<file path="src/rtl/die_roll_decoder.sv">
// Die selector latch and roll generator: free-running modulo-N counter sampled after a timed roll,
// or a 16-bit Galois LFSR with rejection sampling when DIE_LFSR_EN is defined.
`timescale 1ns/1ps
module die_roll_decoder #(
    parameter int unsigned ROLL_CYCLES = 16,
    parameter int unsigned SYNC_STAGES = 2,
    parameter logic [15:0] LFSR_SEED   = 16'hACE1
) (
    input  logic       clk,
    input  logic       rst_n,
    input  logic [3:0] dieSelect,
    input  logic       rollReq,
    output logic [4:0] dieSides,
    output logic       testMode,
    output logic       selError,
    output logic       busy,
    output logic [4:0] rollValue,
    output logic       rollValid
);
    typedef enum logic [1:0] {IDLE, ROLLING, DONE, HOLD} state_t;

    localparam int unsigned     TW         = (ROLL_CYCLES > 1) ? $clog2(ROLL_CYCLES) : 1;
    localparam logic [TW-1:0]   TIMER_LOAD = TW'(ROLL_CYCLES - 1);

    if (ROLL_CYCLES < 1) begin : g_bad_roll
        $error("ROLL_CYCLES must be at least 1");
    end
    if (SYNC_STAGES < 2) begin : g_bad_sync
        $error("SYNC_STAGES must be at least 2");
    end
    if (LFSR_SEED == 16'h0000) begin : g_bad_seed
        $error("LFSR_SEED must be nonzero");
    end

    function automatic logic is_die_code(input logic [3:0] code);
        return code <= 4'd5;
    endfunction

    function automatic logic [4:0] sides_of(input logic [3:0] code);
        case (code)
            4'd0:    return 5'd4;
            4'd1:    return 5'd6;
            4'd2:    return 5'd8;
            4'd3:    return 5'd10;
            4'd4:    return 5'd12;
            4'd5:    return 5'd20;
            default: return 5'd4;
        endcase
    endfunction

    state_t            state_q;
    logic [TW-1:0]     timer_q;
    logic [4:0]        sides_q;
    logic              test_q;
    logic [4:0]        value_q;
    logic              valid_q;
    logic [4:0]        test_next_q;
    logic [4:0]        cnt_q, cnt_d;
    logic [SYNC_STAGES-1:0] sync_q;
    logic              prev_q;
    logic              req_sync;
    logic              roll_start;

    // Synchronizer and edge history reset high so a button held through reset must be released first.
    always_ff @(posedge clk or negedge rst_n) begin
        if (!rst_n) begin
            sync_q <= '1;
            prev_q <= 1'b1;
        end else begin
            sync_q <= {sync_q[SYNC_STAGES-2:0], rollReq};
            prev_q <= req_sync;
        end
    end

    assign req_sync   = sync_q[SYNC_STAGES-1];
    assign roll_start = req_sync & ~prev_q;

    // A shrink of dieSides leaves cnt possibly >= sides; the >= compare folds that into the wrap.
    assign cnt_d = (cnt_q >= sides_q - 5'd1) ? 5'd0 : cnt_q + 5'd1;

    always_ff @(posedge clk or negedge rst_n) begin
        if (!rst_n) cnt_q <= 5'd0;
        else        cnt_q <= cnt_d;
    end

`ifdef DIE_LFSR_EN
    logic [15:0] lfsr_q, lfsr_d;

    assign lfsr_d = {1'b0, lfsr_q[15:1]} ^ (lfsr_q[0] ? 16'hB400 : 16'h0000);

    always_ff @(posedge clk or negedge rst_n) begin
        if (!rst_n) lfsr_q <= LFSR_SEED;
        else        lfsr_q <= lfsr_d;
    end
`endif

    always_ff @(posedge clk or negedge rst_n) begin
        if (!rst_n) begin
            state_q     <= IDLE;
            timer_q     <= '0;
            sides_q     <= 5'd4;
            test_q      <= 1'b0;
            value_q     <= 5'd0;
            valid_q     <= 1'b0;
            test_next_q <= 5'd1;
        end else begin
            valid_q <= 1'b0;
            case (state_q)
                IDLE: begin
                    if (is_die_code(dieSelect)) begin
                        sides_q <= sides_of(dieSelect);
                        test_q  <= 1'b0;
                    end else if (dieSelect == 4'd7) begin
                        test_q  <= 1'b1;
                    end
                    if (roll_start) begin
                        state_q <= ROLLING;
                        timer_q <= TIMER_LOAD;
                    end
                end
                ROLLING: begin
                    if (timer_q == '0) state_q <= DONE;
                    else               timer_q <= timer_q - TW'(1);
                end
                DONE: begin
                    if (test_q) begin
                        value_q     <= test_next_q;
                        test_next_q <= (test_next_q == 5'd20) ? 5'd1 : test_next_q + 5'd1;
                        valid_q     <= 1'b1;
                        state_q     <= HOLD;
                    end else begin
`ifdef DIE_LFSR_EN
                        // Out-of-range candidates are rejected so every face stays equally likely.
                        if (lfsr_q[4:0] < sides_q) begin
                            value_q <= lfsr_q[4:0] + 5'd1;
                            valid_q <= 1'b1;
                            state_q <= HOLD;
                        end
`else
                        value_q <= cnt_q + 5'd1;
                        valid_q <= 1'b1;
                        state_q <= HOLD;
`endif
                    end
                end
                HOLD: begin
                    if (!req_sync) state_q <= IDLE;
                end
                default: state_q <= IDLE;
            endcase
        end
    end

    assign dieSides  = sides_q;
    assign testMode  = test_q;
    assign selError  = !(is_die_code(dieSelect) || dieSelect == 4'd7);
    assign busy      = (state_q != IDLE);
    assign rollValue = value_q;
    assign rollValid = valid_q;

endmodule
</file>
<file path="config.mk">
export PLATFORM = asap7
export DESIGN_NAME = die_roll_decoder
export DESIGN_NICKNAME = d
export VERILOG_FILES = /design/src/rtl/die_roll_decoder.sv
export SDC_FILE = /design/constraint.sdc
export NUM_CORES = 1
export LEC_CHECK = 0
export BUFFER_PORTS_ARGS = -buffer_cell BUFx2_ASAP7_75t_R
export CAP_MARGIN = 30
export CORE_ASPECT_RATIO = 1.1
export CORE_MARGIN = 1
export CORE_UTILIZATION = 45
export CORNER = TC
export DETAILED_ROUTE_END_ITERATION = 8
export PLACE_DENSITY_LB_ADDON = 0.25
export SYNTH_ARGS = -nofsm -noshare
export SYNTH_HDL_FRONTEND = slang
export SYNTH_SLANG_ARGS = --single-unit
</file>
<file path="constraint.sdc">
# times in ps, capacitances in fF
create_clock -name clk -period 370 [get_ports clk]
set_clock_uncertainty 15 [all_clocks]
set_input_delay 74 -clock clk [delete_from_list [all_inputs] [get_ports clk]]
set_output_delay 74 -clock clk [all_outputs]
set_load 2 [all_outputs]
</file>
* Yosys cells after proc, flatten, opt, wreduce, memory -nomap -nowiden
Cells that the tools add are included.
** Operators by class
- Add/subtract/negate cells :: 4
- Magnitude comparators :: 2
- Equal/unequal tests :: 14
- Multiplexer cells :: 14
- Bitwise gates (word level) :: 2
- Reduce and logical (&&, ||, !) cells :: 12
** Operators with widths (count)
- 5-bit one-hot mux with 5 select lines :: 1
- 5-bit 2-to-1 mux :: 3
- 4-bit by 3-bit == test with 1-bit output (second input constant) :: 3
- 5-bit by 1-bit adder with 5-bit output (second input constant) :: 2
- 4-bit by 2-bit == test with 1-bit output (second input constant) :: 2
- 4-bit 2-to-1 mux :: 2
- 2-bit inequality test (second input constant) :: 4
- 2-bit one-hot mux with 4 select lines :: 1
- 4-bit one-hot mux with 2 select lines :: 1
- 2-bit 2-to-1 mux :: 3
- 2-bit AND reduction :: 3
- 3-bit AND reduction :: 2
- 2-bit nonzero test :: 3
- 5-bit == test (second input constant) :: 1
- 5-bit >= comparator :: 1
- 5-bit by 1-bit subtractor with 5-bit output (second input constant) :: 1
- 2-bit == test (second input constant) :: 2
- 4-bit by 1-bit == test with 1-bit output (second input constant) :: 1
- 4-bit by 3-bit <= comparator with 1-bit output (second input constant) :: 1
- 4-bit logical NOT :: 1
- 4-bit by 1-bit subtractor with 4-bit output (second input constant) :: 1
- 1-bit 2-to-1 mux :: 3
- 2-bit by 1-bit == test with 1-bit output (second input constant) :: 1
- 2-bit logical NOT :: 1
- other kinds (4) :: 4
** Word-level totals
- Flip-flop bits (word level) :: 31
- Input port bits :: 7
- Output and inout port bits :: 14

* Depth between registers and ports, before layout
Gate-level depths: netlist of run 1.
- Depth after elaboration :: 4
- Gate-level depth with buffers :: 6

* Worst setup path before layout of run 1
No wires, ideal clock.
- Path kind :: reg2reg
- Start :: register state_q[0]
- End :: register test_next_q[3]
- Library setup time :: 19.0 ps
- Arrival :: 233.2 ps
- Data required time :: 336.0 ps
- Slack :: 102.9 ps
- Stages on the path, launching flop included :: 6
- Path buffers :: 1
- Period minus slack after synthesis :: 267.1 ps
- Cell sequence :: DFFASRHQNx1 -> INVx4 -> OR3x1 -> BUFx6f -> OR4x1 -> XOR2x2
** Between the ends
- Longest elaborated chain between the ends :: 2
** Ends and longest elaborated chain
- start, declared :: RTL line 51 : state_t state_q;
- start signal, assigned :: RTL line 99 : state_q <= IDLE;
- start signal, assigned :: RTL line 117 : state_q <= ROLLING;
- start signal, assigned :: RTL line 122 : if (timer_q == '0) state_q <= DONE;
- 2-bit == test :: RTL line 108 : case (state_q)
- 2-bit AND reduction (no line)
- end signal, assigned :: RTL line 128 : test_next_q <= (test_next_q == 5'd20) ? 5'd1 : test_next_q + 5'd1;
- end, declared :: RTL line 57 : logic [4:0] test_next_q;
Every way passes these cells.
A chain may end at the register's enable or synchronous reset.

* Final worst setup path of run 1
- Start :: register state_q[1]
- End :: output port busy
** Between the ends
- Longest elaborated chain between the ends :: 1
** Ends and longest elaborated chain
- 2-bit nonzero test :: RTL line 157 : assign busy = (state_q != IDLE);
- end, declared :: RTL line 16 : output logic busy,
Every way passes these cells.

==> results of run 1 <==
[path summary, 6_finish.rpt]
| path | start | end | slack [ps] |
|---|---|---|---|
| hold / removal | rollReq | sync_q[0] | 6 |
| setup reg to reg | state_q[0] | test_next_q[3] | 89 |
| min in group asynchronous | rst_n | rollValue[0] | 27 |
| setup / recovery | state_q[1] | busy | 68 |
| hold reg to reg | sync_q[0] | sync_q[1] | 28 |
| max in group asynchronous | rst_n | dieSides[2] | 246 |
[registers in the layout, summed over array words and instances (netlist names), 2 cells and up]
register	flops
dieSides	4
test_next_q	5
timer_q	4
sync_q	2
state_q	2
cnt_q	5
rollValue	5
[per-layer routing]
| metal | vias up | track usage (%) |
|---|---|---|
| M1 | 629 | - |
| M2 | 899 | 12.8 |
| M3 | 68 | 10.4 |
| M4 | 15 | 2.16 |
| M5 | 0 | 1.69 |
| M6 | 0 | 0 |
| M7 | - | 0 |
[synth_stat cells (2+ instances only)]
library cell	n	area, sq um
DFFASRHQNx1	30	11.4
XNOR2x2	4	0.642
OAI22x1	2	0.292
OR2x2	5	0.437
NAND2x1	9	0.787
AND2x2	4	0.350
AND3x1	3	0.262
INVx1	24	1.05
NOR2x1	3	0.262
AO21x1	8	0.700
NAND2x2	2	0.292
AOI221x1	5	1.02
OAI21x1	4	0.467
BUFx2	4	0.292
OR4x1	3	0.306
AND4x1	3	0.306
BUFx3	3	0.262
BUFx6f	2	0.292
NAND3x1	2	0.321
OA21x2	3	0.306
AOI211x1	2	0.350
XOR2x2	2	0.321
OA211x2	5	0.583
OR3x1	15	1.31
AOI21x1	9	1.05
[cells by family (layout without fill, tap and decap cells)]
group / after synthesis / count (layout)
AO/OA/AOI/OAI: 41 / 41
XOR/XNOR: 8 / 8
adder cells (fa/ha/maj): 1 / 1
buffers and inverters: 37 / 54
flip-flops: 30 / 30
other: 2 / 31
AND/OR/NAND/NOR: 51 / 51
[cell type report]
| type | count | area share [%] |
|---|---|---|
| well taps | 56 | 5.52 |
| flip-flops and latches | 30 | 38.4 |
| clock buffers | 8 | 2.76 |
| multi-input cells | 101 | 39.7 |
| repair buffers | 19 | 4.68 |
| tie cells | 31 | 4.58 |
| inverters | 27 | 4.29 |
[power by group through the flow]
| stage | clock network (W) | logic [W] | registers (W) |
|---|---|---|---|
| after floorplan | 0 | 0.000264 | 0.000191 |
| after global placement | 0 | 0.000258 | 0.000225 |
| after global routing | 0.0000729 | 0.000273 | 0.000227 |
| final | 0.0000688 | 0.000257 | 0.000222 |
| after CTS | 0.0000700 | 0.000259 | 0.000222 |
| after detailed placement | 0 | 0.000259 | 0.000225 |
[per-stage QoR]
| step | utilization [%] | power [W] | hold WS, ps | instance area, sq um |
|---|---|---|---|---|
| 2_1_floorplan | - | 0.000455 | 31.6 | 26.7 |
| 3_3_place_gp | 53.4 | 0.000483 | 32.2 | 28.8 |
| 3_5_place_dp | 53.4 | 0.000484 | 32.8 | 28.8 |
| 4_1_cts | 54.9 | 0.000552 | 4.43 | 29.6 |
| 5_1_grt | 54.9 | 0.000572 | 2.09 | 29.6 |
| 6_report | 54.9 | 0.000548 | 6.06 | 29.6 |
[worst reg2reg max path, stage by stage (launching register included)]
cell         delay [ps]
DFFASRHQNx1          95
INVx4                22
OR3x1                53
OR4x1                46
XOR2x2               35
==> results.toml, run 1 <==
[outcome]
run_status = "finished clean"

[clock_tree]
clock_tree_root_driver_cell = "BUFx2"
cts-root-to-sink-buffers = 2
clk_latency_ps = 50
cts_htree_levels = 2
clk_pin_slew_ps = 27
cts_repair_resized_insts = 0
numClockSinks = 30
setup_buffers_after_cts = 0
cts_tree = "built"
hold_buffers = 0
numCtsBuffers = 5

[setup_path]
cpPeakStageDelay_ps = 95
cp.arrival_ps = 213
crit_path_top_delay_cell = "DFFASRHQNx1"
timing.critical_path.to_type = "output port"
required_ps = 281
r2r.worst_path.cells = 4
critical_path.startpoint_type = "register"
timing.critical_path.buf_inv = 1
worstSetupPathType = "reg -> out"
cp_cell_sequence = "NAND2x2, BUFx2"
cp_max_fo = 9
cp_num_cells = 2
timing.critical_path.max_delay_family = "flip-flops"

[floorplanning]
area_enclosed_by_the_die_boundary_sq_um = 90.6
die_h_um = 9.89
boundaryPins = 21
number_of_cell_rows = 28
initial_core_util_pct = 47.2
dieWidth_um = 9.17
floorplan.core_area_sq_um = 53.9

[finish]
layoutNonFillerInstCount = 272
antennaDiodeCount = 0
flow.area_growth_from_synthesis_pct = 16.3
nets = 222
final_cell_mix = "DFFASRHQNx1 (30), TIEHIx1 (30), BUFx2 (25), INVx1 (24), OR3x1 (15)"
sequential_cell_area_sq_um = 11.4
nFillCells = 321
drive_gt1_share_pct = 26.9
multi_input_logic_area_sq_um = 11.8

[power]
seq_power_share_pct = 40.5
switching_share_pct = 43.2
p_sw_w = 0.000236
power_leakage_nw = 17.5
power.share.combinational_pct = 47.0
internal-power_w = 0.000311
p_per_area_nw_per_um2 = 18500
vdd_drop_max_mv = 2.54
part_of_the_power_in_the_clock_network_pct = 12.6

[global_routing]
gr-total-overflow = 0
grt_max_degree = 31
grt_first_pass_wirelength_um = 656
globalRouteTotalUtil_pct = 5.52
number_of_global_route_vias_before_repair = 1444

[route]
detail_route.wirelength_um = 379
dr.first_iter.drc_count = 16
postRouteAntennaNets = 0
m3RoutedLength_um = 190
detail_route.wirelength.m2_um = 150
m4WireLength_um = 26
highest_layer = "M5"
drt-vias-per-instance = 5.92
route.detailed.wl_per_inst_um = 1.39
vias = 1611
drt_drc_violations_left = 0
detailedRoute.firstPassIterationCount = 3

[yosys]
synth.yosys.seq_area_share_pct = 44.7
synth-xor-area-share_pct = 5.16
post_synth_fa_ha_maj_area_fraction_pct = 0.516
synthesis.area_sq_um = 25.4
synth_compound_area_share_pct = 20.7
synth-seq-cells = 30
yosys_most_used_dff = "DFFASRHQNx1"
main_combinational_cell_family_by_area_after_synthesis = "compound AO/OA/AOI/OAI gates"
synth-simple-area-share_pct = 19.8
post_synth_inst_count = 170
yosysWarningCount = 1
async_reset_ff_share_pct = 100
avgSynthCellArea_sq_um = 0.150
synth_cell_type_count = 39

[timing]
post-route-worst-setup-slack_ps = 67.5
max_clock_freq_mhz = 3310
shortest_clock_period_the_worst_path_allows_after_layout_ps = 302
tightest_pin_transition_ps = 135
final.period_utilization_pct = 81.7
timing.slew.headroom_pct = 57.9
timing.final.max_slew_violations = 0
report.final.setup_viol = 0
final_report_hold_violation_count = 0
timing.setup.tns_ps = 0
grt_setup_unrepaired = "false"

[job]
timing.max_cap.violations = 0

[placement]
numPortBuffers = 19
gp_congestion = 0.528
preCtsSetupSlack_ps = 94.9
place_inst = 264
dpl.hpwl_um = 282

[worst_hold_path]
worst_hold_path.num_cells = 1
hp-class = "in -> reg"
Note: power is estimated with default switching activity, not from simulation.
==> run 2, diff against run 1 <==
==> constraint.sdc (replaced) <==
# times in ps, capacitances in fF
create_clock -name clk -period 310 [get_ports clk]
set_clock_uncertainty 15 [all_clocks]
set_input_delay 62 -clock clk [delete_from_list [all_inputs] [get_ports clk]]
set_output_delay 62 -clock clk [all_outputs]
set_load 2 [all_outputs]
==> results.toml, run 2 (synthesis gave the netlist of run 1 again) <==
[outcome]
run_status = "finished clean"

[power]
switching_share_pct = 43.1
p_per_area_nw_per_um2 = 22200
power.share.combinational_pct = 49.6
internal-power_w = 0.000377
p_sw_w = 0.000286
power_leakage_nw = 17.9
part_of_the_power_in_the_clock_network_pct = 12.4
seq_power_share_pct = 38.0
vdd_drop_max_mv = 3.29

[floorplanning]
number_of_cell_rows = 28
initial_core_util_pct = 47.2
boundaryPins = 21
area_enclosed_by_the_die_boundary_sq_um = 90.6
floorplan.core_area_sq_um = 53.9
dieWidth_um = 9.17
die_h_um = 9.89

[placement]
numPortBuffers = 19
dpl.hpwl_um = 290
gp_congestion = 0.550
preCtsSetupSlack_ps = 56.7

[timing]
timing.slew.headroom_pct = 56.8
shortest_clock_period_the_worst_path_allows_after_layout_ps = 284
timing.final.max_slew_violations = 0
tightest_pin_transition_ps = 138
timing.setup.tns_ps = 0
post-route-worst-setup-slack_ps = 25.9
max_clock_freq_mhz = 3520
report.final.setup_viol = 0
final.period_utilization_pct = 91.7
grt_setup_unrepaired = "false"
final_report_hold_violation_count = 0

[setup_path]
timing.critical_path.to_type = "output port"
cp_max_fo = 7
cp_cell_sequence = "BUFx3, NAND2x2, BUFx2"
crit_path_top_delay_cell = "DFFASRHQNx1"
timing.critical_path.buf_inv = 2
critical_path.startpoint_type = "register"
cpPeakStageDelay_ps = 76
worstSetupPathType = "reg -> out"
timing.critical_path.max_delay_family = "flip-flops"
cp.arrival_ps = 207
required_ps = 233

[finish]
nFillCells = 302
final_cell_mix = "DFFASRHQNx1 (30), TIEHIx1 (30), BUFx2 (25), INVx1 (24), OR3x1 (15)"
final_core_util_pct = 55.5
drive_gt1_share_pct = 28.2
nets = 226
antennaDiodeCount = 0
flow.area_growth_from_synthesis_pct = 17.7

[route]
route.detailed.wl_per_inst_um = 1.37
vias = 1610
detailedRoute.firstPassIterationCount = 4
drt_drc_violations_left = 0
drt-vias-per-instance = 5.83
postRouteAntennaNets = 0
dr.first_iter.drc_count = 23
detail_route.wirelength_um = 379

[clock_tree]
numClockSinks = 30
clk_latency_ps = 50
cts-root-to-sink-buffers = 2
numCtsBuffers = 5
clock_tree_root_driver_cell = "BUFx2"
cts_tree = "built"
setup_buffers_after_cts = 0
cts_repair_resized_insts = 0
clk_pin_slew_ps = 29
cts_htree_levels = 2

[global_routing]
global_route.peak_usage_layer = "M3"
use_m2_pct = 11.4
grt.m4_usage_pct = 2.16
global_route.usage.m3_pct = 11.6
grt_max_degree = 31
number_of_global_route_vias_before_repair = 1512
gr-total-overflow = 0
globalRouteTotalUtil_pct = 5.52
grt_first_pass_wirelength_um = 654

[worst_hold_path]
hp-class = "in -> reg"

[job]
timing.max_cap.violations = 0
-- run 2: power by group through the flow --
stage,sequential [W],clock [W],combinational (W)
floorplan,0.000228,0,0.000315
global placement,0.000256,0,0.000329
detailed placement,0.000256,0,0.000331
CTS,0.000253,0.0000841,0.000332
global route,0.000258,0.0000872,0.000349
finish,0.000252,0.0000824,0.000329
-- run 2: final cells by class --
type	instances	area, sq um	area share (%)
clock inverters	1	0.0875	0.292
repair buffers	23	1.72	5.75
multi-input cells	101	11.8	39.3
inverters	27	1.27	4.24
tie cells	31	1.36	4.53
clock buffers	7	0.744	2.48
well taps	56	1.63	5.46
flip-flops and latches	30	11.4	38.0
-- run 2: final timing paths --
path                              start      endpoint  slack, ps  depth (start not counted)
max in group asynchronous         rst_n   dieSides[2]        196                          1
min reg2reg                   sync_q[0]     sync_q[1]         32                          1
max reg2reg                 dieSides[1]      cnt_q[3]         55                          4
min in group asynchronous         rst_n  rollValue[0]         15                          1
min                        dieSelect[2]   dieSides[1]         10                          2
max                          state_q[0]          busy         26                          3
-- run 2: worst reg2reg max path, stage by stage (launching register included) --
cell and delay [ps]:
DFFASRHQNx1 92, AND2x2 39, OR3x1 32, AND5x2 38, AOI221x1 20
-- run 2: routing by layer --
metal | wire length (um) | up-vias
M2 | 147 | 894
M5 | 10 | 0
M3 | 197 | 64
M7 | 0 | -
M4 | 23 | 14
M1 | - | 638
M6 | 0 | 0
-- run 2: through the flow --
stage                     cells  hold WS (ps)  instance area (sq um)  total power, W
after detailed placement    267          33.4                   29.0        0.000587
after CTS                   276          8.27                   29.9        0.000669
after global placement      267          33.2                   29.0        0.000585
final                       276          10.2                   29.9        0.000663
after global routing        276          6.61                   29.9        0.000694
after floorplan             199          20.3                   26.7        0.000543
-- run 2: repair_timing --
item,4_1_cts,5_1_grt
hold buffers,1,0
setup endpoints to repair,0,0
endpoints found under the hold margin,1,0
